**src/rtl/ptr_sync_gray_pkg.sv**
```systemverilog
// Shared constants, types and gray/binary helpers for the gray-pointer
// synchroniser. Helpers operate on a fixed wide word; callers zero-extend
// narrower pointers in and truncate the result back, which is exact for
// gray/binary conversion because leading zero bits do not alter lower bits.
package ptr_sync_pkg;

  localparam int STAGES_MIN = 2;
  localparam int STAGES_MAX = 4;

  // Widest pointer the helper functions handle.
  localparam int PTR_MAX_W = 32;

  // Width of the warm-up counter; holds up to STAGES_MAX+1.
  localparam int WU_W = 3;

  typedef logic [PTR_MAX_W-1:0] ptr_word_t;

  // Width of a population count over a ptr_word_t (0..32).
  typedef logic [5:0] pop_t;

  // What the error tracker does on a given cycle.
  typedef enum logic [1:0] {
    ERR_HOLD    = 2'd0,
    ERR_CLEAR   = 2'd1,
    ERR_HIT     = 2'd2,
    ERR_HIT_CLR = 2'd3
  } err_action_t;

  // Gray to binary: each binary bit is the XOR of all gray bits at or above it.
  function automatic ptr_word_t gray2bin(input ptr_word_t g);
    ptr_word_t b;
    b[PTR_MAX_W-1] = g[PTR_MAX_W-1];
    for (int i = PTR_MAX_W - 2; i >= 0; i--) begin
      b[i] = b[i+1] ^ g[i];
    end
    return b;
  endfunction

  // Binary to gray: adjacent binary values differ in exactly one gray bit.
  function automatic ptr_word_t bin2gray(input ptr_word_t b);
    return b ^ (b >> 1);
  endfunction

  // Number of set bits; used to spot gray steps that flip more than one bit.
  function automatic pop_t popcount(input ptr_word_t w);
    pop_t c;
    c = '0;
    for (int i = 0; i < PTR_MAX_W; i++) begin
      c = c + {5'b0, w[i]};
    end
    return c;
  endfunction

endpackage

```
**src/rtl/ptr_sync_gray_if.sv**
```systemverilog
// Bundle of the synchroniser's data and status signals. The master side
// supplies the foreign gray pointer and error clear; the slave side (the
// synchroniser) returns the synchronised pointer and its derived status.
interface ptr_sync_gray_if #(
  parameter int ADDRSIZE = 4,
  parameter int ERRW     = 8
);

  logic [ADDRSIZE:0] graycode_wptr;
  logic              err_clr;
  logic [ADDRSIZE:0] sync_gray;
  logic [ADDRSIZE:0] sync_bin;
  logic [ADDRSIZE:0] ptr_delta;
  logic              ptr_moved;
  logic              sync_valid;
  logic              err_multibit;
  logic [ERRW-1:0]   err_cnt;

  modport master (
    output graycode_wptr,
    output err_clr,
    input  sync_gray,
    input  sync_bin,
    input  ptr_delta,
    input  ptr_moved,
    input  sync_valid,
    input  err_multibit,
    input  err_cnt
  );

  modport slave (
    input  graycode_wptr,
    input  err_clr,
    output sync_gray,
    output sync_bin,
    output ptr_delta,
    output ptr_moved,
    output sync_valid,
    output err_multibit,
    output err_cnt
  );

endinterface

```
**src/rtl/ptr_sync_gray_sync_chain.sv**
```systemverilog
// Bare multi-flop synchroniser chain. Kept in its own module with nothing
// but flops between d and q so CDC constraints can target it by name.
module sync_chain #(
  parameter int WIDTH  = 5,
  parameter int STAGES = 2
) (
  input  logic             rclk,
  input  logic             rst,
  input  logic [WIDTH-1:0] d,
  output logic [WIDTH-1:0] q
);

  logic [WIDTH-1:0] s [1:STAGES];

  // Shift the foreign value one flop further each receiving-clock edge.
  always_ff @(posedge rclk) begin
    if (rst) begin
      for (int i = 1; i <= STAGES; i++) begin
        s[i] <= '0;
      end
    end else begin
      s[1] <= d;
      for (int i = 2; i <= STAGES; i++) begin
        s[i] <= s[i-1];
      end
    end
  end

  assign q = s[STAGES];

endmodule

```
**src/rtl/ptr_sync_gray.sv**
```systemverilog
// Gray-pointer synchroniser for the async FIFO. Brings a foreign-domain gray
// pointer across through sync_chain, then in the receiving domain converts
// it to binary, reports the per-cycle advance, masks start-up garbage with a
// warm-up window and tracks illegal multi-bit gray steps.
module ptr_sync_gray
  import ptr_sync_pkg::*;
#(
  parameter int ADDRSIZE = 4,
  parameter int STAGES   = 2,
  parameter int ERRW     = 8
) (
  input logic          rclk,
  input logic          rst,
  ptr_sync_gray_if.slave bus
);

  localparam int PW = ADDRSIZE + 1;
  localparam logic [WU_W-1:0] WU_END = WU_W'(STAGES + 1);

  if (STAGES < STAGES_MIN || STAGES > STAGES_MAX) begin : g_bad_stages
    $error("ptr_sync_gray: STAGES=%0d outside legal range %0d..%0d",
           STAGES, STAGES_MIN, STAGES_MAX);
  end

  if (PW > PTR_MAX_W) begin : g_bad_width
    $error("ptr_sync_gray: pointer width %0d exceeds %0d", PW, PTR_MAX_W);
  end

  logic [PW-1:0]   sync_gray;
  logic [PW-1:0]   g_prev;
  logic [PW-1:0]   sync_bin;
  logic [PW-1:0]   ptr_delta;
  logic            ptr_moved;
  logic            sync_valid;
  logic            err_multibit;
  logic [ERRW-1:0] err_cnt;
  logic [WU_W-1:0] wu;

  logic [PW-1:0]   cur_bin;
  logic [PW-1:0]   delta_next;
  logic            hit;
  logic            err_sat;
  logic [WU_W-1:0] wu_next;
  err_action_t     err_action;

  sync_chain #(
    .WIDTH  (PW),
    .STAGES (STAGES)
  ) u_sync_chain (
    .rclk (rclk),
    .rst  (rst),
    .d    (bus.graycode_wptr),
    .q    (sync_gray)
  );

  // Derive binary value, modular advance, multi-bit check and warm-up step.
  always_comb begin
    cur_bin    = PW'(gray2bin(PTR_MAX_W'(sync_gray)));
    delta_next = cur_bin - sync_bin;
    hit        = sync_valid && (popcount(PTR_MAX_W'(sync_gray ^ g_prev)) > 6'd1);
    err_sat    = &err_cnt;
    wu_next    = (wu == WU_END) ? wu : wu + 1'b1;
  end

  // Choose the error tracker action; a hit on the same cycle as a clear wins.
  always_comb begin
    err_action = ERR_HOLD;
    if (hit && bus.err_clr) begin
      err_action = ERR_HIT_CLR;
    end else if (hit) begin
      err_action = ERR_HIT;
    end else if (bus.err_clr) begin
      err_action = ERR_CLEAR;
    end
  end

  // Count edges out of reset and open the valid window after the chain fills.
  always_ff @(posedge rclk) begin
    if (rst) begin
      wu         <= '0;
      sync_valid <= 1'b0;
    end else begin
      wu <= wu_next;
      if (wu_next == WU_END) begin
        sync_valid <= 1'b1;
      end
    end
  end

  // Register the binary pointer and its advance; advance is forced to zero
  // until the chain holds a trustworthy value.
  always_ff @(posedge rclk) begin
    if (rst) begin
      g_prev    <= '0;
      sync_bin  <= '0;
      ptr_delta <= '0;
      ptr_moved <= 1'b0;
    end else begin
      g_prev   <= sync_gray;
      sync_bin <= cur_bin;
      if (sync_valid) begin
        ptr_delta <= delta_next;
        ptr_moved <= (delta_next != '0);
      end else begin
        ptr_delta <= '0;
        ptr_moved <= 1'b0;
      end
    end
  end

  // Sticky multi-bit flag and saturating event counter.
  always_ff @(posedge rclk) begin
    if (rst) begin
      err_multibit <= 1'b0;
      err_cnt      <= '0;
    end else begin
      case (err_action)
        ERR_HIT_CLR: begin
          err_multibit <= 1'b1;
          err_cnt      <= ERRW'(1);
        end
        ERR_HIT: begin
          err_multibit <= 1'b1;
          if (!err_sat) begin
            err_cnt <= err_cnt + 1'b1;
          end
        end
        ERR_CLEAR: begin
          err_multibit <= 1'b0;
          err_cnt      <= '0;
        end
        default: begin
          err_multibit <= err_multibit;
          err_cnt      <= err_cnt;
        end
      endcase
    end
  end

  assign bus.sync_gray    = sync_gray;
  assign bus.sync_bin     = sync_bin;
  assign bus.ptr_delta    = ptr_delta;
  assign bus.ptr_moved    = ptr_moved;
  assign bus.sync_valid   = sync_valid;
  assign bus.err_multibit = err_multibit;
  assign bus.err_cnt      = err_cnt;

endmodule

```
**src/flat_wrapper.sv**
```systemverilog
// flat-port wrapper written by rule: the top's interface ports become plain ports
module ptr_sync_gray_flat import ptr_sync_pkg::*;
#(
  parameter int ADDRSIZE = 4,
  parameter int STAGES   = 2,
  parameter int ERRW     = 8
)
  (rclk, rst, bus_graycode_wptr, bus_err_clr, bus_sync_gray, bus_sync_bin, bus_ptr_delta, bus_ptr_moved, bus_sync_valid, bus_err_multibit, bus_err_cnt);
  ptr_sync_gray_if #(.ADDRSIZE(ADDRSIZE), .ERRW(ERRW)) bus_i ();
  input logic rclk;
  input logic rst;
  input wire logic [$bits(bus_i.graycode_wptr)-1:0] bus_graycode_wptr;
  input wire logic [$bits(bus_i.err_clr)-1:0] bus_err_clr;
  output wire logic [$bits(bus_i.sync_gray)-1:0] bus_sync_gray;
  output wire logic [$bits(bus_i.sync_bin)-1:0] bus_sync_bin;
  output wire logic [$bits(bus_i.ptr_delta)-1:0] bus_ptr_delta;
  output wire logic [$bits(bus_i.ptr_moved)-1:0] bus_ptr_moved;
  output wire logic [$bits(bus_i.sync_valid)-1:0] bus_sync_valid;
  output wire logic [$bits(bus_i.err_multibit)-1:0] bus_err_multibit;
  output wire logic [$bits(bus_i.err_cnt)-1:0] bus_err_cnt;
  assign bus_i.graycode_wptr = bus_graycode_wptr;
  assign bus_i.err_clr = bus_err_clr;
  assign bus_sync_gray = bus_i.sync_gray;
  assign bus_sync_bin = bus_i.sync_bin;
  assign bus_ptr_delta = bus_i.ptr_delta;
  assign bus_ptr_moved = bus_i.ptr_moved;
  assign bus_sync_valid = bus_i.sync_valid;
  assign bus_err_multibit = bus_i.err_multibit;
  assign bus_err_cnt = bus_i.err_cnt;
  ptr_sync_gray #(.ADDRSIZE(ADDRSIZE), .STAGES(STAGES), .ERRW(ERRW)) u_core (.rclk(rclk), .rst(rst), .bus(bus_i));
endmodule
```
**config.mk**
```make
export PLATFORM = asap7
export DESIGN_NAME = ptr_sync_gray_flat
export DESIGN_NICKNAME = d
export VERILOG_FILES = /design/src/rtl/ptr_sync_gray_pkg.sv /design/src/rtl/ptr_sync_gray_if.sv /design/src/rtl/ptr_sync_gray_sync_chain.sv /design/src/rtl/ptr_sync_gray.sv /design/src/flat_wrapper.sv
export SDC_FILE = /design/constraint.sdc
export NUM_CORES = 1
export LEC_CHECK = 0
export ABC_CLOCK_PERIOD_IN_PS = 670
export BUFFER_PORTS_ARGS = -buffer_cell BUFx2_ASAP7_75t_R
export CORE_UTILIZATION = 60
export CORNER = TC
export CTS_CLUSTER_SIZE = 8
export DETAILED_ROUTE_END_ITERATION = 8
export PLACE_DENSITY = 0.95
export SYNTH_ARGS = -nofsm -noshare
export SYNTH_HDL_FRONTEND = slang
export SYNTH_SLANG_ARGS = --single-unit
```
**constraint.sdc**
```tcl
# times in ps, capacitances in fF
create_clock -name rclk -period 670 [get_ports rclk]
set_input_delay 134 -clock rclk [delete_from_list [all_inputs] [get_ports rclk]]
set_output_delay 134 -clock rclk [all_outputs]
set_load 0.5 [all_outputs]
```
==> metrics, run 1 <==
status finished, final reports clean; n_diodes 0; residual DRC count 0; share of cells above drive strength 1 between 40% and 50%; Inserted Clock Buffers 5; worst hold path startpoint u_core.u_sync_chain.s[1][3]; synthesized instance count about 180; #FFs+latches synth 38; Worst Setup End Kind flip-flop; sequential share of the synthesized area 45.5%; most frequent cells after synthesis DFFHQNx1, INVx1, NOR2x1; die area roughly 70 um^2; # setup viols final 0; total track usage under 10%; routed wl M3 181 um; cell type with the highest aggregate area in the netlist DFFHQNx1; I/O pins 34; Ys Warns 1; CTS sink cnt 38; PD cells 5290 nW/um^2; Detailed Route WL 350 um; Initial Utilization approximately 62%; deepest clock path buffer count 2; filler instances 188; Root Driver BUFx2; Final Cell Area 28.7 um^2; M4 routed WL 33 um; Finished Core Util 73.1%; TritonCTS clock tree built; worst hold path type flip-flop to flip-flop; largest net degree at the start of global routing 19; post-CTS sizing 0; first-pass GRT wire length 596 um; Die Ht 8.37 um; core area 39.2 um^2; Port Buffers 33; ys async rst share 0%; Mapped Area ~24 um^2; Pre-Repair DR Iteration Count 2; vias approximately 1,400; M2 wire length between 100 and 150 um; Crit Path Class flip-flop to flip-flop; GRT overflow 0; Clock Skew 4.75 ps; chip width 8.37 um; CP Max Fanout 7; Multi-input gate area roughly 11 um^2; cell with the most instances after synthesis DFFHQNx1; GP Congestion slightly below 0.5; leading post-synthesis cells by cell area DFFHQNx1, XNOR2x2, NOR2x1; Tot Pwr 0.152 mW; latest clock arrival within the worst-skew pair 53 ps; LEAKAGE ~25 nW; top_reg_cell synth DFFHQNx1; DRC marker count from the first detailed-route iteration 18; Critical Path Start Type flip-flop; Post-DP Area 27.6 um^2; Synth top area share 45.5%; H-tree depth 2; worst-margin pin slew a little under 100 ps; Layout Cells excl Fill 258; crit path DAT around 480 ps; VDD IR max 1920 uV; worst path required time between 700 and 800 ps; Clk pin slew, worst setup/hold paths between 30 and 40 ps; Max Slew Vio Count 0; area growth from synthesis to layout 17.8%; Post-Route Setup TNS 0 ps; # hold bufs at CTS 0; drt via density 5.59; crit path cell chain XNOR2x1 -> XNOR2x2 -> XNOR2x1 -> NOR2x1 -> FAx1 -> NOR2x1 -> MAJx2 -> AO21x1 -> XNOR2x2 -> OA31x2 -> AO211x2; fin nets 221; RSZ-0062 raised after global routing false; drt wl/cell 1.36 um; Synth cell types 28; FF+latch area 11.1 um^2; Post-CTS Setup Bufs 0; Slowest cell on crit path DFFHQNx1; syn_area_per_cell ~0.14 um^2; syn_nets 188; Critical R2R Launch u_core.u_sync_chain.s[2][4]; Routed Antenna Nets 0; number of global-route vias before repair 1,414; FMAX between 2 and 2.5 GHz; CP startpoint u_core.u_sync_chain.s[2][4]; Slew headroom a little over two thirds; DP HPWL 276 um; max incr delay on CP 75 ps; placed cell count 250; fin crit share 66.0%; Row Count 23; crit path time final 442 ps; final hold vios 0; Max-cap violations 0
[path summary, 6_finish.rpt]
check | to | slack (ps) | cells past startpoint
max | u_core.bus.ptr_moved | 228 | 11
min | u_core.u_sync_chain.s[2][3] | 45 | 1
max reg2reg | u_core.bus.ptr_moved | 228 | 11
min reg2reg | u_core.u_sync_chain.s[2][3] | 45 | 1
[report_power, final]
part           internal (mW)  total, mW  switching, mW
Sequential            0.0703     0.0731        0.00273
Clock                 0.0313     0.0534         0.0221
Combinational         0.0137     0.0253         0.0116
Total                  0.115      0.152         0.0365
[kinds of logic (layout without fill, tap and decap cells)]
group           count (synthesis)  in the layout  synth area share (%)
flops                          38             38                  45.5
simple gates                   51             51                  18.4
buf+inv                        40             74                  8.08
compound gates                 28             28                  14.0
fa+ha+maj                       4              4                  2.75
xor+xnor                       17             17                  11.3
[cells in the final DEF (no fill, tap or decap)]
master    Yosys  routed
AND2x2       15      15
AND3x1        4       4
AO211x2       1       1
AO21x1        6       6
AO21x2        1       1
AO221x1       1       1
AO22x1        1       1
AOI211x1      1       1
AOI21x1       1       1
AOI22x1       1       1
BUFx10        0       1
BUFx2         6      38
BUFx24        0       1
BUFx4f        0       1
DFFHQNx1     38      38
FAx1          2       2
INVx1        33      33
MAJx2         2       2
NAND2x1       5       5
NOR2x1       17      17
OA211x2       7       7
OA21x2        2       2
OA31x2        1       1
OAI21x1       5       5
OR2x2         2       2
OR3x1         7       7
OR4x1         1       1
XNOR2x1       2       2
XNOR2x2      12      12
XOR2x2        3       3
[sequential cells by signal, summed over array words and instances, names as in the netlist]
register	cells
u_core.bus.ptr_moved	1
u_core.bus.err_multibit	1
u_core.g_prev	4
u_core.bus.sync_valid	1
u_core.bus.err_cnt	8
u_core.bus.sync_bin	5
u_core.bus.ptr_delta	5
u_core.wu	3
u_core.u_sync_chain.s	10
[cell type report]
cell class              count  area share (%)
well taps                  46            4.67
flip-flops and latches     38            38.6
inverters                  33            5.03
clock buffers               8            3.91
repair buffers             33            8.38
multi-input cells         100            39.4
[worst max-delay path: cells and delay by family (launching register included)]
family / cells / cell delay (ps)
AOI/OAI and AO/OA: 3 / 72
xor gates and xnor gates: 4 / 165
adders and majority gates: 2 / 75
DFF: 1 / 75
and+or+nand+nor: 2 / 43
[through the flow]
step / worst slack (ps) / hold WS, ps
finish: 228 / 45.1
global route: 215 / 45.3
CTS: 226 / 45.2
detailed placement: 230 / 49.1
global placement: 239 / 49.1
floorplan: 250 / 48.9
[per-layer routing]
metal	up-vias	GRT usage (%)	part of all wire [%]
M7	-	0	0
M6	0	0	0
M5	0	2.60	4.6
M4	22	4.05	9.4
M3	66	15.0	52
M2	744	12.5	34
M1	609	-	-
Note: power is estimated with default switching activity, not from simulation.
==> run 2, diff against run 1 <==
ABC_CLOCK_PERIOD_IN_PS = 410   (was 670)
CORE_UTILIZATION = 55   (was 60)
PLACE_DENSITY = 0.9   (was 0.95)
clock period = 410 ps   (was 670 ps; I/O delays follow)
==> run 2 against run 1 <==
  * Hold slack lost 8.1 ps
  * Combinational power rose by 70%
  * Register-to-register slack worse by 210 ps
  * Final cell count up 3.1%
  * Non-clock buffer count grew 6
  * Largest cell class unchanged
==> metrics, run 2 (synthesized netlist as in run 1, its figures left out) <==
Pre-Repair DR Iteration Count 2 (unchanged); most frequent cells in the layout BUFx2, DFFHQNx1, INVx1; sequential power share 48.7% (+0.6 points); Crit Path Class flip-flop to flip-flop; fin nets 227 (+2.7%); max incr delay on CP 63 ps (-12 ps); final hold vios 0 (unchanged); DP HPWL 281 um (+2.1%); area growth from synthesis to layout 19.9%; Biggest register u_core.u_sync_chain.s; core area 42.7 um^2 (+8.8%); chip width 8.65 um (+3.4%); share of cells above drive strength 1 42.7% (+1.6 points); Die Ht 8.65 um (+3.4%); P_int 0.181 mW (+57%); FF+latch area 11.1 um^2 (unchanged); first-pass GRT wire length 588 um (-1.3%); crit path cell chain XNOR2x2 -> XNOR2x2 -> XNOR2x1 -> NOR2x1 -> FAx1 -> NOR2x1 -> MAJx2 -> AO21x1 -> XNOR2x2 -> OA31x2 -> AO211x2; # setup viols final 0 (unchanged); FMAX 2.55 GHz (+13%); vias 1,439 (-0.14%); residual DRC count 0 (unchanged); worst path required time 454 ps (-258 ps); critical path's top delay family XOR/XNOR gates; largest net degree at the start of global routing 19 (unchanged); # hold bufs at CTS 0 (unchanged); combinational power share 17.6% (+0.9 points); crit path DAT 436 ps (-49 ps); GRT overflow 0 (unchanged); total track usage 6.22% (-0.78 points); TritonCTS clock tree built; Detailed Route WL 347 um (-0.86%); biggest regs u_core.u_sync_chain.s x10, u_core.bus.err_cnt x8; I/O pins 34 (unchanged); n_diodes 0 (unchanged); VDD IR max 1740 uV (-9.8%); die area 74.9 um^2 (+6.9%); GP Congestion 0.495 (+2.0%); Clock Skew 5.00 ps (+0.244 ps); drt via density 5.41 (-3.1%); worst hold path type input pin to flip-flop; Critical Path Start Type flip-flop; PD cells 8360 nW/um^2 (+58%); Routed Antenna Nets 0 (unchanged); Slew headroom 69.8% (-0.15 points); CP Max Fanout 4 (-3); Post-Route Setup TNS 0 ps (unchanged); CTS sink cnt 38 (unchanged); Row Count 24 (+4.3%); Multi-input gate area 11.3 um^2 (unchanged); H-tree depth 2 (unchanged); Largest register FFs 10 (unchanged); post-CTS sizing 0 (unchanged); LEAKAGE 25.6 nW (+3.0%); Clk network pwr share 33.7% (-1.5 points); Clk pin slew, worst setup/hold paths 38 ps (+3 ps); status finished, final reports clean; count of buffer and inverter cells on the critical path 0 (unchanged); fin crit share 95.7% (+30 points); filler instances 215 (+14%); DRC marker count from the first detailed-route iteration 14 (-4); Most common cell on crit path XNOR2x2; deepest clock path buffer count 2 (unchanged); net switching power 0.0628 mW (+72%); number of global-route vias before repair 1,393 (-1.5%); latest clock arrival within the worst-skew pair 54 ps (about the same); Slowest cell on crit path DFFHQNx1; Port Buffers 33 (unchanged); Initial Utilization 57.0% (-5.0 points); Switching Share 25.7% (+1.7 points); drt wl/cell 1.30 um (-3.8%); RSZ-0062 raised after global routing false; Inserted Clock Buffers 5 (unchanged); Max Slew Vio Count 0 (unchanged); Post-CTS Setup Bufs 0 (unchanged); crit path time final 392 ps (-50.1 ps); Root Driver BUFx2; hold slack 37.0 ps (-8.06 ps); Worst Setup End Kind flip-flop; worst-margin pin slew 96.6 ps (+0.466 ps); Max-cap violations 0 (unchanged)
==> run 2: cell count changes in the layout (fill, tap and decap cells not counted), sizes merged <==
cell | before | now
BUF | 41 | 46
INV | 33 | 34
==> run 2: worst paths after layout <==
path	endpoint	cells after the start	startpoint	slack [ps]
worst max-delay path	u_core.bus.ptr_moved	11	u_core.u_sync_chain.s[2][1]	18
worst min-delay path	u_core.bus.err_cnt[7]	2	bus_err_clr	37
worst max register to register	u_core.bus.ptr_moved	11	u_core.u_sync_chain.s[2][1]	18
worst min register to register	u_core.u_sync_chain.s[2][0]	1	u_core.u_sync_chain.s[1][0]	45
==> run 2: final cells by class <==
type | instances | share of cell area, %
multi-input combinational | 100 | 38.7
sequential | 38 | 38.0
timing repair buffer | 39 | 10.0
inverter | 33 | 4.95
tap | 48 | 4.80
clock buffer | 7 | 3.15
clock inverter | 1 | 0.400
==> run 2: stage by stage <==
stage | worst slack (ps) | util (%) | cells | power [mW] | cell area (um^2)
after floorplan | -9.41 | - | 178 | 0.158 | 24.3
after global placement | 25.3 | 65.9 | 258 | 0.166 | 28.2
after detailed placement | 18.8 | 65.9 | 258 | 0.167 | 28.2
after CTS | 15.4 | 68.4 | 266 | 0.245 | 29.2
after global routing | 2.98 | 68.4 | 266 | 0.251 | 29.2
final | 17.7 | 68.4 | 266 | 0.244 | 29.2
==> run 2: worst register-to-register path, stage delays in order (launching register included) <==
cell      delay [ps]
DFFHQNx1          63
XNOR2x2           39
XNOR2x2           32
XNOR2x1           29
NOR2x1            20
FAx1              43
NOR2x1            22
MAJx2             30
AO21x1            23
XNOR2x2           30
OA31x2            27
AO211x2           23
==> run 2: power by group through the flow <==
stage,registers (mW),clock network (mW),logic [mW]
2_1_floorplan,0.123,0,0.0349
3_3_place_gp,0.124,0,0.0428
3_5_place_dp,0.124,0,0.0434
4_1_cts,0.119,0.0830,0.0434
5_1_grt,0.119,0.0863,0.0453
6_report,0.119,0.0823,0.0430
==> run 2: routing by layer <==
layer,vias to the layer above,global-route usage [%],wire (um)
M2,744,11.6,125
M1,621,-,-
M5,0,2.51,14
M3,50,12.9,180
M4,24,3.32,27
M7,-,0,0
M6,0,0,0
==> run 3, diff against run 2 <==
RECOVER_POWER = 50   (was not set)
==> run 3 against run 2 <==
  * Combinational power shrank 1%
  * Largest power group unchanged
  * Total power shrank 0.24%
  * Hold slack lost 0.18 ps
  * Non-clock buffer count is the same
  * Critical endpoint unchanged
  * Final area shrank 0.30%
==> metrics, run 3 (synthesized netlist as in run 1, its figures left out) <==
TritonCTS clock tree built; crit path DAT 435 ps (about the same); final hold vios 0 (unchanged); Worst Hold End u_core.bus.err_cnt[7]; Post-DP Area 28.2 um^2 (unchanged); GP Congestion 0.495 (unchanged); biggest regs u_core.u_sync_chain.s x10, u_core.bus.err_cnt x8; fin nets 227 (unchanged); drt wl/cell 1.30 um (-0.29%); LEAKAGE 25.3 nW (-1.2%); CP Max Fanout 4 (unchanged); Slew headroom 69.7% (-0.11 points); VDD IR max 1730 uV (about the same); Post-Route Setup TNS 0 ps (unchanged); Clk pin slew, worst setup/hold paths 38 ps (about the same); FF-to-FF End u_core.bus.ptr_moved; Post-CTS Setup Bufs 0 (unchanged); Biggest register u_core.u_sync_chain.s; FMAX 2.56 GHz (+0.30%); Critical Path Start Type flip-flop; crit path time final 391 ps (-1.19 ps); M2 wire length 123 um (-1.6%); n_diodes 0 (unchanged); dpl ws 18.8 ps (unchanged); share of cells above drive strength 1 42.7% (unchanged); # setup viols final 0 (unchanged); most frequent cells in the layout BUFx2, DFFHQNx1, INVx1; final worst slack 18.8 ps (+1.19 ps); number of global-route vias before repair 1,393 (unchanged); worst-margin pin slew 96.9 ps (+0.361 ps); Port Buffers 33 (unchanged); commonest non-fill, non-tap cell in the layout BUFx2; latest clock arrival within the worst-skew pair 54 ps (about the same); Tot Pwr 0.244 mW (-0.24%); H-tree depth 2 (unchanged); area growth from synthesis to layout 19.5%; DP HPWL 281 um (unchanged); GRT overflow 0 (unchanged); # hold bufs at CTS 0 (unchanged); vias 1,447 (+0.56%); Pre-Repair DR Iteration Count 2 (unchanged); core area 42.7 um^2 (unchanged); RSZ-0062 raised after global routing false; residual DRC count 0 (unchanged); FF-to-FF setup slack 19 ps (about the same); Largest register FFs 10 (unchanged); fin crit share 95.4% (-0.29 points); Die Ht 8.65 um (unchanged); Inserted Clock Buffers 5 (unchanged); deepest clock path buffer count 2 (unchanged); die area 74.9 um^2 (unchanged); Clock Skew 4.90 ps (-0.0954 ps); I/O pins 34 (unchanged); Hold Path Depth 2 (unchanged); status finished, final reports clean; worst hold path startpoint bus_err_clr; CTS sink cnt 38 (unchanged); Initial Utilization 57.0% (unchanged); r2r worst-path depth 11 (unchanged); PD cells 8370 nW/um^2 (about the same); chip width 8.65 um (unchanged); worst hold path type input pin to flip-flop; routed wl M3 180 um (unchanged); Root Driver BUFx2; largest net degree at the start of global routing 19 (unchanged); Routed Antenna Nets 0 (unchanged); first-pass GRT wire length 588 um (unchanged); Detailed Route WL 346 um (-0.29%); drt via density 5.44 (+0.56%); Worst Setup End Kind flip-flop; post-CTS sizing 0 (unchanged); Crit Path Class flip-flop to flip-flop; Max-cap violations 0 (unchanged); M4 routed WL 27 um (unchanged); Row Count 24 (unchanged); Max Slew Vio Count 0 (unchanged); total track usage 6.22% (unchanged); DRC marker count from the first detailed-route iteration 14 (unchanged); worst path required time 454 ps (about the same); Final Cell Area 29.1 um^2 (-0.30%); Critical R2R Launch u_core.u_sync_chain.s[2][1]
## run 3: cell count changes in the layout (fill, tap and decap cells not counted)
cell and delta:
BUFx3 -6, BUFx2 +6
## run 3: worst max path at each step
stage	start	endpoint	slack (ps)
2_1_floorplan	u_core.u_sync_chain.s[2][3]	u_core.bus.ptr_moved	-9
3_3_place_gp	u_core.u_sync_chain.s[2][1]	u_core.bus.ptr_moved	25
3_5_place_dp	u_core.u_sync_chain.s[2][1]	u_core.bus.ptr_moved	19
4_1_cts	u_core.u_sync_chain.s[2][3]	u_core.bus.ptr_moved	15
5_1_grt	u_core.u_sync_chain.s[2][1]	u_core.bus.ptr_moved	4
6_report	u_core.u_sync_chain.s[2][1]	u_core.bus.ptr_moved	19
## run 3: layout make-up
cell class	instances	area, um^2
Timing Repair Buffer	39	2.84
Inverter	33	1.44
Sequential cell	38	11.1
Fill cell	216	13.6
Clock inverter	1	0.117
Clock buffer	7	0.919
Tap cell	48	1.40
Multi-Input combinational cell	100	11.3
## run 3: through the flow
step | utilization [%] | hold slack [ps] | std cells
after global routing | 68.2 | 32.8 | 266
after CTS | 68.4 | 35.3 | 266
after detailed placement | 65.9 | 50.0 | 258
after global placement | 65.9 | 49.1 | 258
after floorplan | - | 48.9 | 178
final | 68.2 | 36.8 | 266
## run 3: layer usage
metal / share of wire (%) / GRT usage [%] / up-vias
M1: - / - / 621
M2: 36 / 11.6 / 746
M3: 52 / 12.9 / 56
M4: 7.8 / 3.32 / 24
M5: 4.0 / 2.51 / 0
M6: 0 / 0 / 0
M7: 0 / 0 / -
## run 3: critical path, stage by stage (launching register included)
cell	delay, ps
DFFHQNx1	62
XNOR2x2	39
XNOR2x2	32
XNOR2x1	28
NOR2x1	20
FAx1	43
NOR2x1	22
MAJx2	30
AO21x1	23
XNOR2x2	30
OA31x2	27
AO211x2	23
## run 3: where the power goes
group / internal [mW] / switching [mW] / total (mW)
logic: 0.0233 / 0.0192 / 0.0425
clock network: 0.0427 / 0.0395 / 0.0822
registers: 0.115 / 0.00392 / 0.119
